`src/rtl/pipe_stage_reg_chain.sv`:
```
// pipe_stage_reg_chain
// DEPTH-deep chain of {valid, ctrl, data} pipeline registers. Generalises the
// single-stage ID/EXE register: DEPTH=1 gives the same one-cycle behaviour.
//
// Valid semantics: there is no ready/backpressure. in_valid qualifies in_ctrl
// and in_data on every edge on which the chain advances. out_valid qualifies
// out_ctrl/out_data. freeze is the only stall, and while it is held nothing
// moves. flush and flush_all take priority over freeze. Control is always
// gated by valid, so an invalid stage never carries a nonzero control word.
//
// Per-edge priority: rst > flush_all > flush > freeze > normal advance.
//
// Side outputs: occupancy is a registered popcount of the stage valids after
// the same edge. bubble_cnt saturates at all-ones and is cleared only by rst.

module pipe_stage_reg_chain #(
   parameter int CTRL_W     = 8,
   parameter int DATA_W     = 128,
   parameter int DEPTH      = 1,   // legal range 1..8
   parameter int CLEAR_DATA = 1,   // 1: flushes also zero the data field
   parameter int BUB_CNT_W  = 16
) (
   input  logic                 clk,
   input  logic                 rst,
   input  logic                 freeze,
   input  logic                 flush,
   input  logic                 flush_all,
   input  logic                 in_valid,
   input  logic [CTRL_W-1:0]    in_ctrl,
   input  logic [DATA_W-1:0]    in_data,
   output logic                 out_valid,
   output logic [CTRL_W-1:0]    out_ctrl,
   output logic [DATA_W-1:0]    out_data,
   output logic [DEPTH-1:0]     tap_valid,
   output logic [3:0]           occupancy,
   output logic [BUB_CNT_W-1:0] bubble_cnt
);

   // Stage registers; index 0 is the entry stage and DEPTH-1 drives out_*.
   logic [DEPTH-1:0]  valid_q;
   logic [CTRL_W-1:0] ctrl_q [DEPTH];
   logic [DATA_W-1:0] data_q [DEPTH];

   // Next-state values for the stage registers.
   logic [DEPTH-1:0]  valid_d;
   logic [CTRL_W-1:0] ctrl_d [DEPTH];
   logic [DATA_W-1:0] data_d [DEPTH];

   // Bookkeeping.
   logic                 bubble_ev;   // stage 0 takes a bubble on this edge
   logic [3:0]           occ_d;
   logic [3:0]           occ_q;
   logic [BUB_CNT_W-1:0] bub_q;

   localparam logic [BUB_CNT_W-1:0] BUB_ONE = {{(BUB_CNT_W-1){1'b0}}, 1'b1};
   localparam logic [BUB_CNT_W-1:0] BUB_MAX = {BUB_CNT_W{1'b1}};

   // Next state of the chain in priority order flush_all > flush > freeze > advance.
   always_comb begin
      valid_d   = valid_q;
      ctrl_d    = ctrl_q;
      data_d    = data_q;
      bubble_ev = 1'b0;

      if (flush_all) begin
         // Invalidate everything; data is optionally retained for debug.
         for (int i = 0; i < DEPTH; i++) begin
            valid_d[i] = 1'b0;
            ctrl_d[i]  = '0;
            if (CLEAR_DATA != 0) begin
               data_d[i] = '0;
            end
         end
         bubble_ev = 1'b1;
      end else if (flush || !freeze) begin
         // Older entries move on; a flush overrides freeze so they are not lost.
         for (int i = 1; i < DEPTH; i++) begin
            valid_d[i] = valid_q[i-1];
            ctrl_d[i]  = ctrl_q[i-1];
            data_d[i]  = data_q[i-1];
         end

         if (flush) begin
            valid_d[0] = 1'b0;
            ctrl_d[0]  = '0;
            data_d[0]  = (CLEAR_DATA != 0) ? '0 : in_data;
            bubble_ev  = 1'b1;
         end else begin
            valid_d[0] = in_valid;
            ctrl_d[0]  = in_ctrl & {CTRL_W{in_valid}};
            data_d[0]  = in_data;
            bubble_ev  = !in_valid;
         end
      end
   end

   // Occupancy is taken from next-state valids so it lines up with tap_valid.
   always_comb begin
      occ_d = '0;
      for (int i = 0; i < DEPTH; i++) begin
         occ_d = occ_d + {3'b000, valid_d[i]};
      end
   end

   // Stage, occupancy and bubble counter registers with synchronous reset.
   always_ff @(posedge clk) begin
      if (rst) begin
         valid_q <= '0;
         for (int i = 0; i < DEPTH; i++) begin
            ctrl_q[i] <= '0;
            data_q[i] <= '0;
         end
         occ_q <= '0;
         bub_q <= '0;
      end else begin
         valid_q <= valid_d;
         for (int i = 0; i < DEPTH; i++) begin
            ctrl_q[i] <= ctrl_d[i];
            data_q[i] <= data_d[i];
         end
         occ_q <= occ_d;
         if (bubble_ev && (bub_q != BUB_MAX)) begin
            bub_q <= bub_q + BUB_ONE;
         end
      end
   end

   // Every output comes straight from a register.
   assign out_valid  = valid_q[DEPTH-1];
   assign out_ctrl   = ctrl_q[DEPTH-1];
   assign out_data   = data_q[DEPTH-1];
   assign tap_valid  = valid_q;
   assign occupancy  = occ_q;
   assign bubble_cnt = bub_q;

endmodule

```
`config.mk`:
```
export PLATFORM = ihp-sg13g2
export DESIGN_NAME = pipe_stage_reg_chain
export DESIGN_NICKNAME = d
export VERILOG_FILES = /design/src/rtl/pipe_stage_reg_chain.sv
export SDC_FILE = /design/constraint.sdc
export NUM_CORES = 1
export LEC_CHECK = 0
export BUFFER_PORTS_ARGS = -buffer_cell sg13g2_buf_2
export CELL_PAD_IN_SITES_DETAIL_PLACEMENT = 0
export CELL_PAD_IN_SITES_GLOBAL_PLACEMENT = 1
export CORE_MARGIN = 20
export CORE_UTILIZATION = 35
export CTS_BUF_LIST = sg13g2_buf_4
export DETAILED_ROUTE_END_ITERATION = 8
export GPL_ROUTABILITY_DRIVEN = 0
export PLACE_DENSITY_LB_ADDON = 0.1
export SLEW_MARGIN = 0
export SYNTH_ARGS = -nofsm -noshare
export SYNTH_HDL_FRONTEND = slang
export SYNTH_SLANG_ARGS = --single-unit
```
`constraint.sdc`:
```
create_clock -name clk -period 2.7 [get_ports clk]
set_input_delay 0.54 -clock clk [delete_from_list [all_inputs] [get_ports clk]]
set_output_delay 0.54 -clock clk [all_outputs]
set_load 0.02 [all_outputs]
```
==> results.sh, run 1 <==
export IMPL_dp_slack_ps=947
export IMPL_grt_usage_pct=7.52
export IMPL_busiest_layer="Metal2"
export IMPL_htree_levels=5
export IMPL_die_h_um=228
export IMPL_cts_setup_buffers=0
export IMPL_syn_to_final_growth_pct=37.1
export IMPL_relSlewSlack_pct=86.6
export IMPL_grtUsagemetal3_pct=12.3
export IMPL_ys_ff_latch=153
export IMPL_layout_common_cells="297 x buf_2, 153 x dfrbpq_1, 153 x tiehi, 148 x nor2_1, 139 x a21oi_1"
export IMPL_intPower_uw=3930
export IMPL_min_path_type="flop to flop"
export IMPL_pwr_share_clk_pct=26.4
export IMPL_finalSetupViolations=0
export IMPL_syn_inst=715
export IMPL_synth_compound_area_share_pct=10.8
export IMPL_crit_path_start="freeze"
export IMPL_layout_nets=1371
export IMPL_synth_comb_area_leader="simple AND/OR/NAND/NOR gates"
export IMPL_grt_pass1_vias=6311
export IMPL_worst_path_buf_inv=6
export IMPL_rsz0062_at_grt="no"
export IMPL_wl_per_cell_um=24.3
export IMPL_maxSlewViolCount=0
export IMPL_dpl_hpwl_mm=25.0
export IMPL_setup_tns_ps=0
export IMPL_drive_gt1_share_pct=28.1
export IMPL_via_count=5941
export IMPL_fin_crit_sh_pct=49.7
export IMPL_numClockSinks=153
export IMPL_wl_metal2_mm=15.8
export IMPL_setup_ws_ps=1360
export IMPL_fp_coreArea_um2=34800
export IMPL_seq_power_share_pct=66.8
export IMPL_p_leak_uw=1.18
export IMPL_crit_path_max_incr_delay_ps=170
export IMPL_period_minus_slack_ps=1340
export IMPL_wirelength_mm=30.0
export IMPL_wl_metal4_um=288
export IMPL_worstPathCellList="buf_2 -> buf_1 -> buf_1 -> buf_1 -> buf_1 -> buf_1 -> nor2b_1 -> a21oi_1 -> nor2_1"
export IMPL_crit_path_frequent_cell="buf_1"
export IMPL_synth_area_per_cell_um2=17.4
export IMPL_r2r_cells=5
export IMPL_violations="max-fanout violations"
export IMPL_pwr_share_comb_pct=6.8
export IMPL_start_util_pct=35.7
export IMPL_muxShareOfSynthArea_pct=1.61
export IMPL_syn_area_um2=12400
export IMPL_nWellTaps=0
export IMPL_cts_tree="done"
export IMPL_grt_max_degree=17
export IMPL_yosysWarnings=1
export IMPL_ir_worst_vdd_mv=4.29
export IMPL_drv_fanout=1
export IMPL_cp_end_kind="flop"
export IMPL_fillers=2127
export IMPL_firstDrtPassIters=4
export IMPL_cpLargestDelayFamily="buffers and inverters"
export IMPL_clock_latency_ps=390
export IMPL_antenna_found_initial=0
export IMPL_maxCapViolCount=0
export IMPL_hold_depth=2
export IMPL_status="finished with violations"
export IMPL_grt_pass1_wl_mm=43.9
export IMPL_metal2_usage_pct=18.4
export IMPL_numCtsBuffers=49
export IMPL_max_freq_mhz=746
export IMPL_cts_resized_gates=0
export IMPL_hp_start="out_ctrl[2]"
export IMPL_gr_total_overflow=0
export IMPL_start_kind="primary input"
export IMPL_critPathSlowestCell="buf_1"
export IMPL_required_ps=2960
export IMPL_worstSetupPathType="primary input to flop"
export IMPL_num_io_pins=300
export IMPL_cts_root_buf="buf_4"
export IMPL_power_switching_uw=746
export IMPL_hold_viol_final=0
export IMPL_final_common_cell="buf_2"
export IMPL_num_rows=49
export IMPL_power_density_nw_per_um2=275
export IMPL_yosys_area_share_simple_pct=23.0
export IMPL_drc=0
export IMPL_cp_depth=9
export IMPL_crit_arrival_ps=1610
export IMPL_use_metal4_pct=0
export IMPL_clkTransAtPathRegs_ps=40
export IMPL_ys_seq_area_share_pct=60.4
export IMPL_clockBufferDepth=3
export IMPL_die_area_um2=52100
export IMPL_fin_worst_skew_ps=5.94
export IMPL_synthDistinctLibCells=26
export IMPL_antenna_diode_count=0
export IMPL_drtIter0Drc=231
export IMPL_antenna_left=0
export IMPL_r2r_start="bubble_cnt[0]"
export IMPL_cts_hold_buf=0
export IMPL_p_sw_share_pct=16.0
export IMPL_post_drt_via_cell_ratio=4.81
export IMPL_portBuffers=296
export IMPL_synthXorXnorAreaFrac_pct=0
export IMPL_die_w_um=228
export IMPL_dr_wl_metal3_mm=13.9
export IMPL_cp_max_fo=8
export IMPL_worst_slew_pin_slew_ps=336
==> power groups by stage <==
stage                     registers, uW  logic, uW  clock network, uW
after CTS                          3120        319               1280
after detailed placement           3160        318                  0
after floorplan                    3180        166                  0
final                              3120        319               1230
after global routing               3120        356               1390
after global placement             3160        319                  0
==> layout make-up <==
class	instances	area, um^2	area share [%]
clock inverter	7	38.1	0.224
inverter	6	32.7	0.192
timing repair buffer	370	3220	18.9
multi-input combinational	493	4390	25.8
sequential	153	7500	44.0
clock buffer	49	711	4.18
tie	156	1130	6.65
==> state kept, by name, summed over array words and instances (netlist names) <==
| name | flops |
|---|---|
| bubble_cnt | 16 |
| occupancy | 1 |
| out_ctrl | 8 |
| out_data | 128 |
==> metal layers <==
| metal | vias up | part of all wire (%) |
|---|---|---|
| Metal1 | 3334 | - |
| Metal2 | 2570 | 53 |
| Metal3 | 35 | 46 |
| Metal4 | 2 | 0.96 |
| Metal5 | - | 0.013 |
==> tightest hold or removal path, stage by stage (launching register included) <==
cell,delay [ps]
dfrbpq_1,180
nand2_1,30
a21oi_1,50
==> synthesized netlist by cell type <==
library cell,instances,share of area (%)
nand2_1,10,0.58
nand3_1,4,0.29
tielo,1,0.058
nor4_1,6,0.53
nand3b_1,7,0.72
a22oi_1,1,0.087
buf_4,1,0.12
dfrbpq_1,153,60
and4_1,1,0.12
buf_1,42,2.5
tiehi,1,0.058
buf_2,18,1.3
or3_1,3,0.31
nor2_1,148,8.7
mux2_1,11,1.6
inv_1,6,0.26
a221oi_1,2,0.23
nor2b_1,138,10
or2_1,3,0.22
nor3_1,8,0.58
o21ai_1,4,0.29
nor4_2,1,0.18
a21oi_1,139,10
and3_1,1,0.10
nand4_1,4,0.35
or4_1,2,0.23
==> through the flow <==
step | hold slack [ps] | area (um^2) | power [uW] | utilization (%) | std cells
2_1_floorplan | 331 | 13500 | 3340 | - | 869
3_3_place_gp | 283 | 16300 | 3480 | 46.8 | 1178
3_5_place_dp | 286 | 16300 | 3480 | 46.8 | 1178
4_1_cts | 297 | 17000 | 4720 | 49.0 | 1234
5_1_grt | 284 | 17000 | 4860 | 49.0 | 1234
6_report | 294 | 17000 | 4670 | 49.0 | 1234
==> kinds of logic (layout without fill, tap and decap cells) <==
| family | Yosys count | in the layout |
|---|---|---|
| simple gates | 336 | 336 |
| other cells | 2 | 156 |
| flops | 153 | 153 |
| buf+inv | 67 | 432 |
| mux | 11 | 11 |
| compound gates | 146 | 146 |
==> path summary, 6_finish.rpt <==
check	end	slack, ps
worst min register to register	out_ctrl[2]	290
worst max register to register	bubble_cnt[11]	1390
worst min-delay path	out_ctrl[2]	290
worst max-delay path	out_data[87]	1360
(Power assumes the default switching activity.)
==> inputs of run 2 (changes only) <==
clock period = 1.3 ns   (was 2.7 ns; I/O delays follow)
==> run 2 against run 1 <==
Compared with the run above:
- the flow still finishes with violations (max-fanout violations)
- register-to-register slack got worse by 1300 ps
- clock power increased by 110%
- die area unchanged
- critical path depth decreased by 5
- utilization increased by 0.53 points
- sequential cell count unchanged
- wire length increased by 2.8%
- sequential share of layout area decreased by 0.47 points
- global-route usage increased by 0.22 points
==> results.sh, run 2 (same netlist as run 1, synthesis figures left out) <==
export IMPL_cts_setup_buffers=0
export IMPL_cts_tree="done"
export IMPL_required_ps=1580
export IMPL_power_density_nw_per_um2=567
export IMPL_p_leak_uw=1.16
export IMPL_finalSetupViolations=0
export IMPL_cp_max_fo=7
export IMPL_worstPathCellList="nand4_1 -> nor3_1 -> nor4_1 -> mux2_1"
export IMPL_die_w_um=228
export IMPL_period_minus_slack_ps=1180
export IMPL_worst_slew_pin_slew_ps=323
export IMPL_start_kind="flop"
export IMPL_num_io_pins=300
export IMPL_syn_to_final_growth_pct=38.6
export IMPL_final_common_cell="buf_2"
export IMPL_htree_levels=5
export IMPL_clkTransAtPathRegs_ps=40
export IMPL_ff2ff_setup_slack_ps=120
export IMPL_numCtsBuffers=49
export IMPL_cts_root_buf="buf_4"
export IMPL_design_area_um2=17200
export IMPL_layout_common_cells="309 x buf_2, 153 x dfrbpq_1, 153 x tiehi, 148 x nor2_1, 139 x a21oi_1"
export IMPL_fp_coreArea_um2=34800
export IMPL_largest_register_ff_count=128
export IMPL_status="finished with violations"
export IMPL_maxSlewViolCount=0
export IMPL_utilization_pct=49.5
export IMPL_cts_hold_buf=0
export IMPL_wirelength_mm=30.9
export IMPL_use_metal4_pct=0
export IMPL_numClockSinks=153
export IMPL_antenna_left=0
export IMPL_drv_fanout=1
export IMPL_hold_viol_final=0
export IMPL_drtIter0Drc=274
export IMPL_drive_gt1_share_pct=28.9
export IMPL_max_freq_mhz=847
export IMPL_cpLargestDelayFamily="simple AND/OR/NAND/NOR gates"
export IMPL_antenna_found_initial=0
export IMPL_start_util_pct=35.7
export IMPL_firstDrtPassIters=4
export IMPL_wl_per_cell_um=24.7
export IMPL_clockBufferDepth=3
export IMPL_metal2_usage_pct=18.7
export IMPL_die_area_um2=52100
export IMPL_cp_end_kind="flop"
export IMPL_portBuffers=296
export IMPL_nWellTaps=0
export IMPL_fin_worst_skew_ps=12.0
export IMPL_busiest_layer="Metal2"
export IMPL_fillers=2125
export IMPL_die_h_um=228
export IMPL_stdcell_count=1252
export IMPL_grt_pass1_vias=6512
export IMPL_maxCapViolCount=0
export IMPL_rsz0062_at_grt="no"
export IMPL_min_path_type="primary input to flop"
export IMPL_fin_crit_sh_pct=90.9
export IMPL_setup_ws_ps=119
export IMPL_grt_usage_pct=7.74
export IMPL_post_drt_via_cell_ratio=4.83
export IMPL_dpl_cell_area_um2=16500
export IMPL_layout_nets=1389
export IMPL_violations="max-fanout violations"
export IMPL_grtUsagemetal3_pct=12.8
export IMPL_setup_tns_ps=0
export IMPL_grt_pass1_wl_mm=45.1
export IMPL_grt_max_degree=17
export IMPL_crit_arrival_ps=1460
export IMPL_clock_latency_ps=390
export IMPL_ir_worst_vdd_mv=6.85
export IMPL_drc=0
export IMPL_critPathSlowestCell="nor3_1"
export IMPL_via_count=6053
export IMPL_num_rows=49
export IMPL_dp_cells=1196
export IMPL_antenna_diode_count=0
export IMPL_dp_slack_ps=38.0
export IMPL_worst_path_buf_inv=0
export IMPL_dpl_hpwl_mm=25.6
export IMPL_crit_path_max_incr_delay_ps=300
export IMPL_gr_total_overflow=0
export IMPL_relSlewSlack_pct=87.1
export IMPL_worstSetupPathType="flop to flop"
run 2: changes by cell type in the layout (fill, tap and decap cells not counted):
cell,before,now
buf_4,49,51
buf_2,297,309
buf_1,73,76
buf_8,0,1
run 2: cell type report:
| type | instances | area [um^2] | share of cell area (%) |
|---|---|---|---|
| multi-input cells | 493 | 4390 | 25.5 |
| repair buffers | 388 | 3410 | 19.8 |
| flip-flops and latches | 153 | 7500 | 43.6 |
| inverters | 6 | 32.7 | 0.190 |
| clock inverters | 7 | 38.1 | 0.221 |
| clock buffers | 49 | 711 | 4.13 |
| tie cells | 156 | 1130 | 6.58 |
run 2: final timing paths:
kind / startpoint / to / depth (start not counted)
max reg2reg: bubble_cnt[6] / bubble_cnt[8] / 4
min: in_ctrl[6] / out_ctrl[6] / 3
max: bubble_cnt[6] / bubble_cnt[8] / 4
min reg2reg: out_ctrl[4] / out_ctrl[4] / 2
run 2: where the power goes:
part / internal (uW) / switching, uW
registers: 6450 / 24.9
logic: 323 / 367
clock network: 1390 / 1190
total: 8170 / 1590
run 2: repair_timing:
item | in CTS | in global routing
gates resized for setup | 0 | 0
endpoints found under the hold margin | 0 | 0
endpoints found under the setup margin | 0 | 2
run 2: metal layers:
layer,part of all wire (%),wire (um),vias up
Metal5,0,0,-
Metal1,-,-,3380
Metal2,53,16400,2630
Metal3,46,14300,43
Metal4,0.82,252,0
run 2: worst min-delay path, delay by kind of cell:
kind | cells | cell delay [ps]
compound gates | 1 | 60
simple gates | 1 | 40
buf+inv | 1 | 60
run 2: through the flow:
step	power (uW)	hold slack, ps
floorplan	6940	331
global placement	7240	279
detailed placement	7240	284
CTS	9820	30.3
global route	10100	17.0
finish	9750	59.3
==> inputs of run 3 (changes only) <==
==> constraint.sdc (replaced) <==
create_clock -name clk -period 1.3 [get_ports clk]
set_input_delay 0 -clock clk [delete_from_list [all_inputs] [get_ports clk]]
set_output_delay 0 -clock clk [all_outputs]
set_load 0.02 [all_outputs]
==> run 3 against run 2 <==
Compared with the run above:
- maximum frequency fell by 2.4%
- final area is 14% higher
- critical path type unchanged
- via count increased by 9.5%
- clock power about the same
- hold slack worse by 24 ps
- critical path depth rose by 1
- the run still ends with max-fanout violations unresolved
- setup slack lost 30 ps
- non-clock buffer count increased by 144
- first-iteration DRC count grew 16%
- highest routed layer unchanged
- largest cell class unchanged
- global-route usage is 0.55 points higher
- largest power group unchanged
- utilization increased by 6.8 points
- sequential share of layout area decreased by 5.3 points
==> results.sh, run 3 (same netlist as run 1, synthesis figures left out) <==
export IMPL_pwr_share_comb_pct=9.6
export IMPL_r2r_end="bubble_cnt[1]"
export IMPL_dpl_cell_area_um2=16400
export IMPL_maxCapViolCount=0
export IMPL_p_sw_share_pct=16.3
export IMPL_seq_power_share_pct=64.6
export IMPL_required_ps=1570
export IMPL_drive_gt1_share_pct=25.0
export IMPL_antenna_diode_count=0
export IMPL_intPower_uw=8400
export IMPL_grt_pass1_wl_mm=48.9
export IMPL_portBuffers=296
export IMPL_status="finished with violations"
export IMPL_die_area_um2=52100
export IMPL_rsz0062_at_grt="no"
export IMPL_min_path_type="primary input to flop"
export IMPL_num_rows=49
export IMPL_cts_root_buf="buf_4"
export IMPL_wl_metal2_mm=17.7
export IMPL_max_freq_mhz=826
export IMPL_start_util_pct=35.7
export IMPL_endpoint="bubble_cnt[1]"
export IMPL_gr_total_overflow=0
export IMPL_violations="max-fanout violations"
export IMPL_cp_max_fo=7
export IMPL_grt_pass1_vias=7106
export IMPL_power_density_nw_per_um2=513
export IMPL_p_leak_uw=1.07
export IMPL_clkTransAtPathRegs_ps=40
export IMPL_cts_tree="done"
export IMPL_numCtsBuffers=49
export IMPL_post_drt_via_cell_ratio=4.75
export IMPL_cp_end_kind="flop"
export IMPL_syn_to_final_growth_pct=57.8
export IMPL_ff2ff_setup_slack_ps=90
export IMPL_grt_max_degree=17
export IMPL_r2r_cells=5
export IMPL_crit_arrival_ps=1480
export IMPL_design_area_um2=19600
export IMPL_setup_tns_ps=0
export IMPL_via_count=6630
export IMPL_relSlewSlack_pct=86.1
export IMPL_fin_worst_skew_ps=11.9
export IMPL_final_common_cell="buf_2"
export IMPL_die_w_um=228
export IMPL_ir_worst_vdd_mv=6.91
export IMPL_finalSetupViolations=0
export IMPL_clock_latency_ps=390
export IMPL_dpl_hpwl_mm=25.2
export IMPL_period_minus_slack_ps=1210
export IMPL_maxSlewViolCount=0
export IMPL_start_kind="flop"
export IMPL_drtIter0Drc=317
export IMPL_wl_metal4_um=745
export IMPL_layout_nets=1533
export IMPL_cts_setup_buffers=0
export IMPL_wirelength_mm=33.1
export IMPL_num_io_pins=300
export IMPL_layout_common_cells="298 x buf_2, 153 x dfrbpq_1, 153 x tiehi, 152 x dlygate4sd3_1, 148 x nor2_1"
export IMPL_die_h_um=228
export IMPL_fin_crit_sh_pct=93.2
export IMPL_crit_path_start="bubble_cnt[11]"
export IMPL_antenna_found_initial=0
export IMPL_firstDrtPassIters=4
export IMPL_worstSetupPathType="flop to flop"
export IMPL_clockBufferDepth=3
export IMPL_htree_levels=5
export IMPL_fp_coreArea_um2=34800
export IMPL_numClockSinks=153
export IMPL_hold_viol_final=0
export IMPL_nWellTaps=0
export IMPL_power_switching_uw=1640
export IMPL_largest_register_ff_count=128
export IMPL_pwr_share_clk_pct=25.8
export IMPL_r2r_start="bubble_cnt[11]"
export IMPL_wl_per_cell_um=23.7
export IMPL_worst_slew_pin_slew_ps=350
export IMPL_dr_wl_metal3_mm=14.7
export IMPL_grt_usage_pct=8.29
export IMPL_drc=0
export IMPL_antenna_left=0
export IMPL_drv_fanout=1
-- run 3: changes by cell type in the layout (fill, tap and decap cells not counted), sizes merged --
cell | before | now
buf | 437 | 429
dlygate4sd3 | 0 | 152
-- run 3: layout make-up --
type	count	area (um^2)
Clock buffer	49	711
Clock inverter	7	38.1
Fill cell	1945	15200
Inverter	6	32.7
Multi-Input combinational cell	493	4390
Sequential cell	153	7500
Tie cell	156	1130
Timing Repair Buffer	532	5790
-- run 3: worst max-delay path, stage by stage, from the launching register on --
cell and delay (ps):
dfrbpq_1 230, nand4_1 120, buf_1 140, nor4_2 320, nor3_1 110, mux2_1 160
-- run 3: worst min path at each step --
| stage | start | end | cells past startpoint |
|---|---|---|---|
| 6_report | in_valid | occupancy[0] | 5 |
| 5_1_grt | freeze | out_data[87] | 4 |
| 4_1_cts | in_valid | occupancy[0] | 5 |
| 3_5_place_dp | in_ctrl[0] | out_ctrl[0] | 3 |
| 3_3_place_gp | in_ctrl[0] | out_ctrl[0] | 3 |
| 2_1_floorplan | in_ctrl[0] | out_ctrl[0] | 2 |
-- run 3: power by group through the flow --
stage / registers [uW] / logic, uW / clock network, uW
finish: 6480 / 968 / 2590
global route: 6480 / 1060 / 2890
CTS: 6480 / 957 / 2670
detailed placement: 6560 / 668 / 0
global placement: 6550 / 666 / 0
floorplan: 6600 / 344 / 0
-- run 3: metal layers --
layer   track usage [%]  part of all wire (%)
Metal5                0                     0
Metal4            0.424                   2.3
Metal3             13.2                    44
Metal2             20.4                    53
-- run 3: metrics by stage --
step,instances,utilization (%),power [uW],hold WS [ps],worst slack (ps)
after global routing,1396,56.3,10400,15.5,4.34
after global placement,1188,47.0,7220,192,143
after CTS,1396,56.3,10100,9.19,99.8
after floorplan,869,-,6940,116,167
after detailed placement,1188,47.0,7220,193,110
final,1396,56.3,10000,35.8,89.0
-- run 3: timing repair --
action	in CTS	in global routing
endpoints found under the hold margin	141	0
hold buffers	152	0
resized for setup	0	0
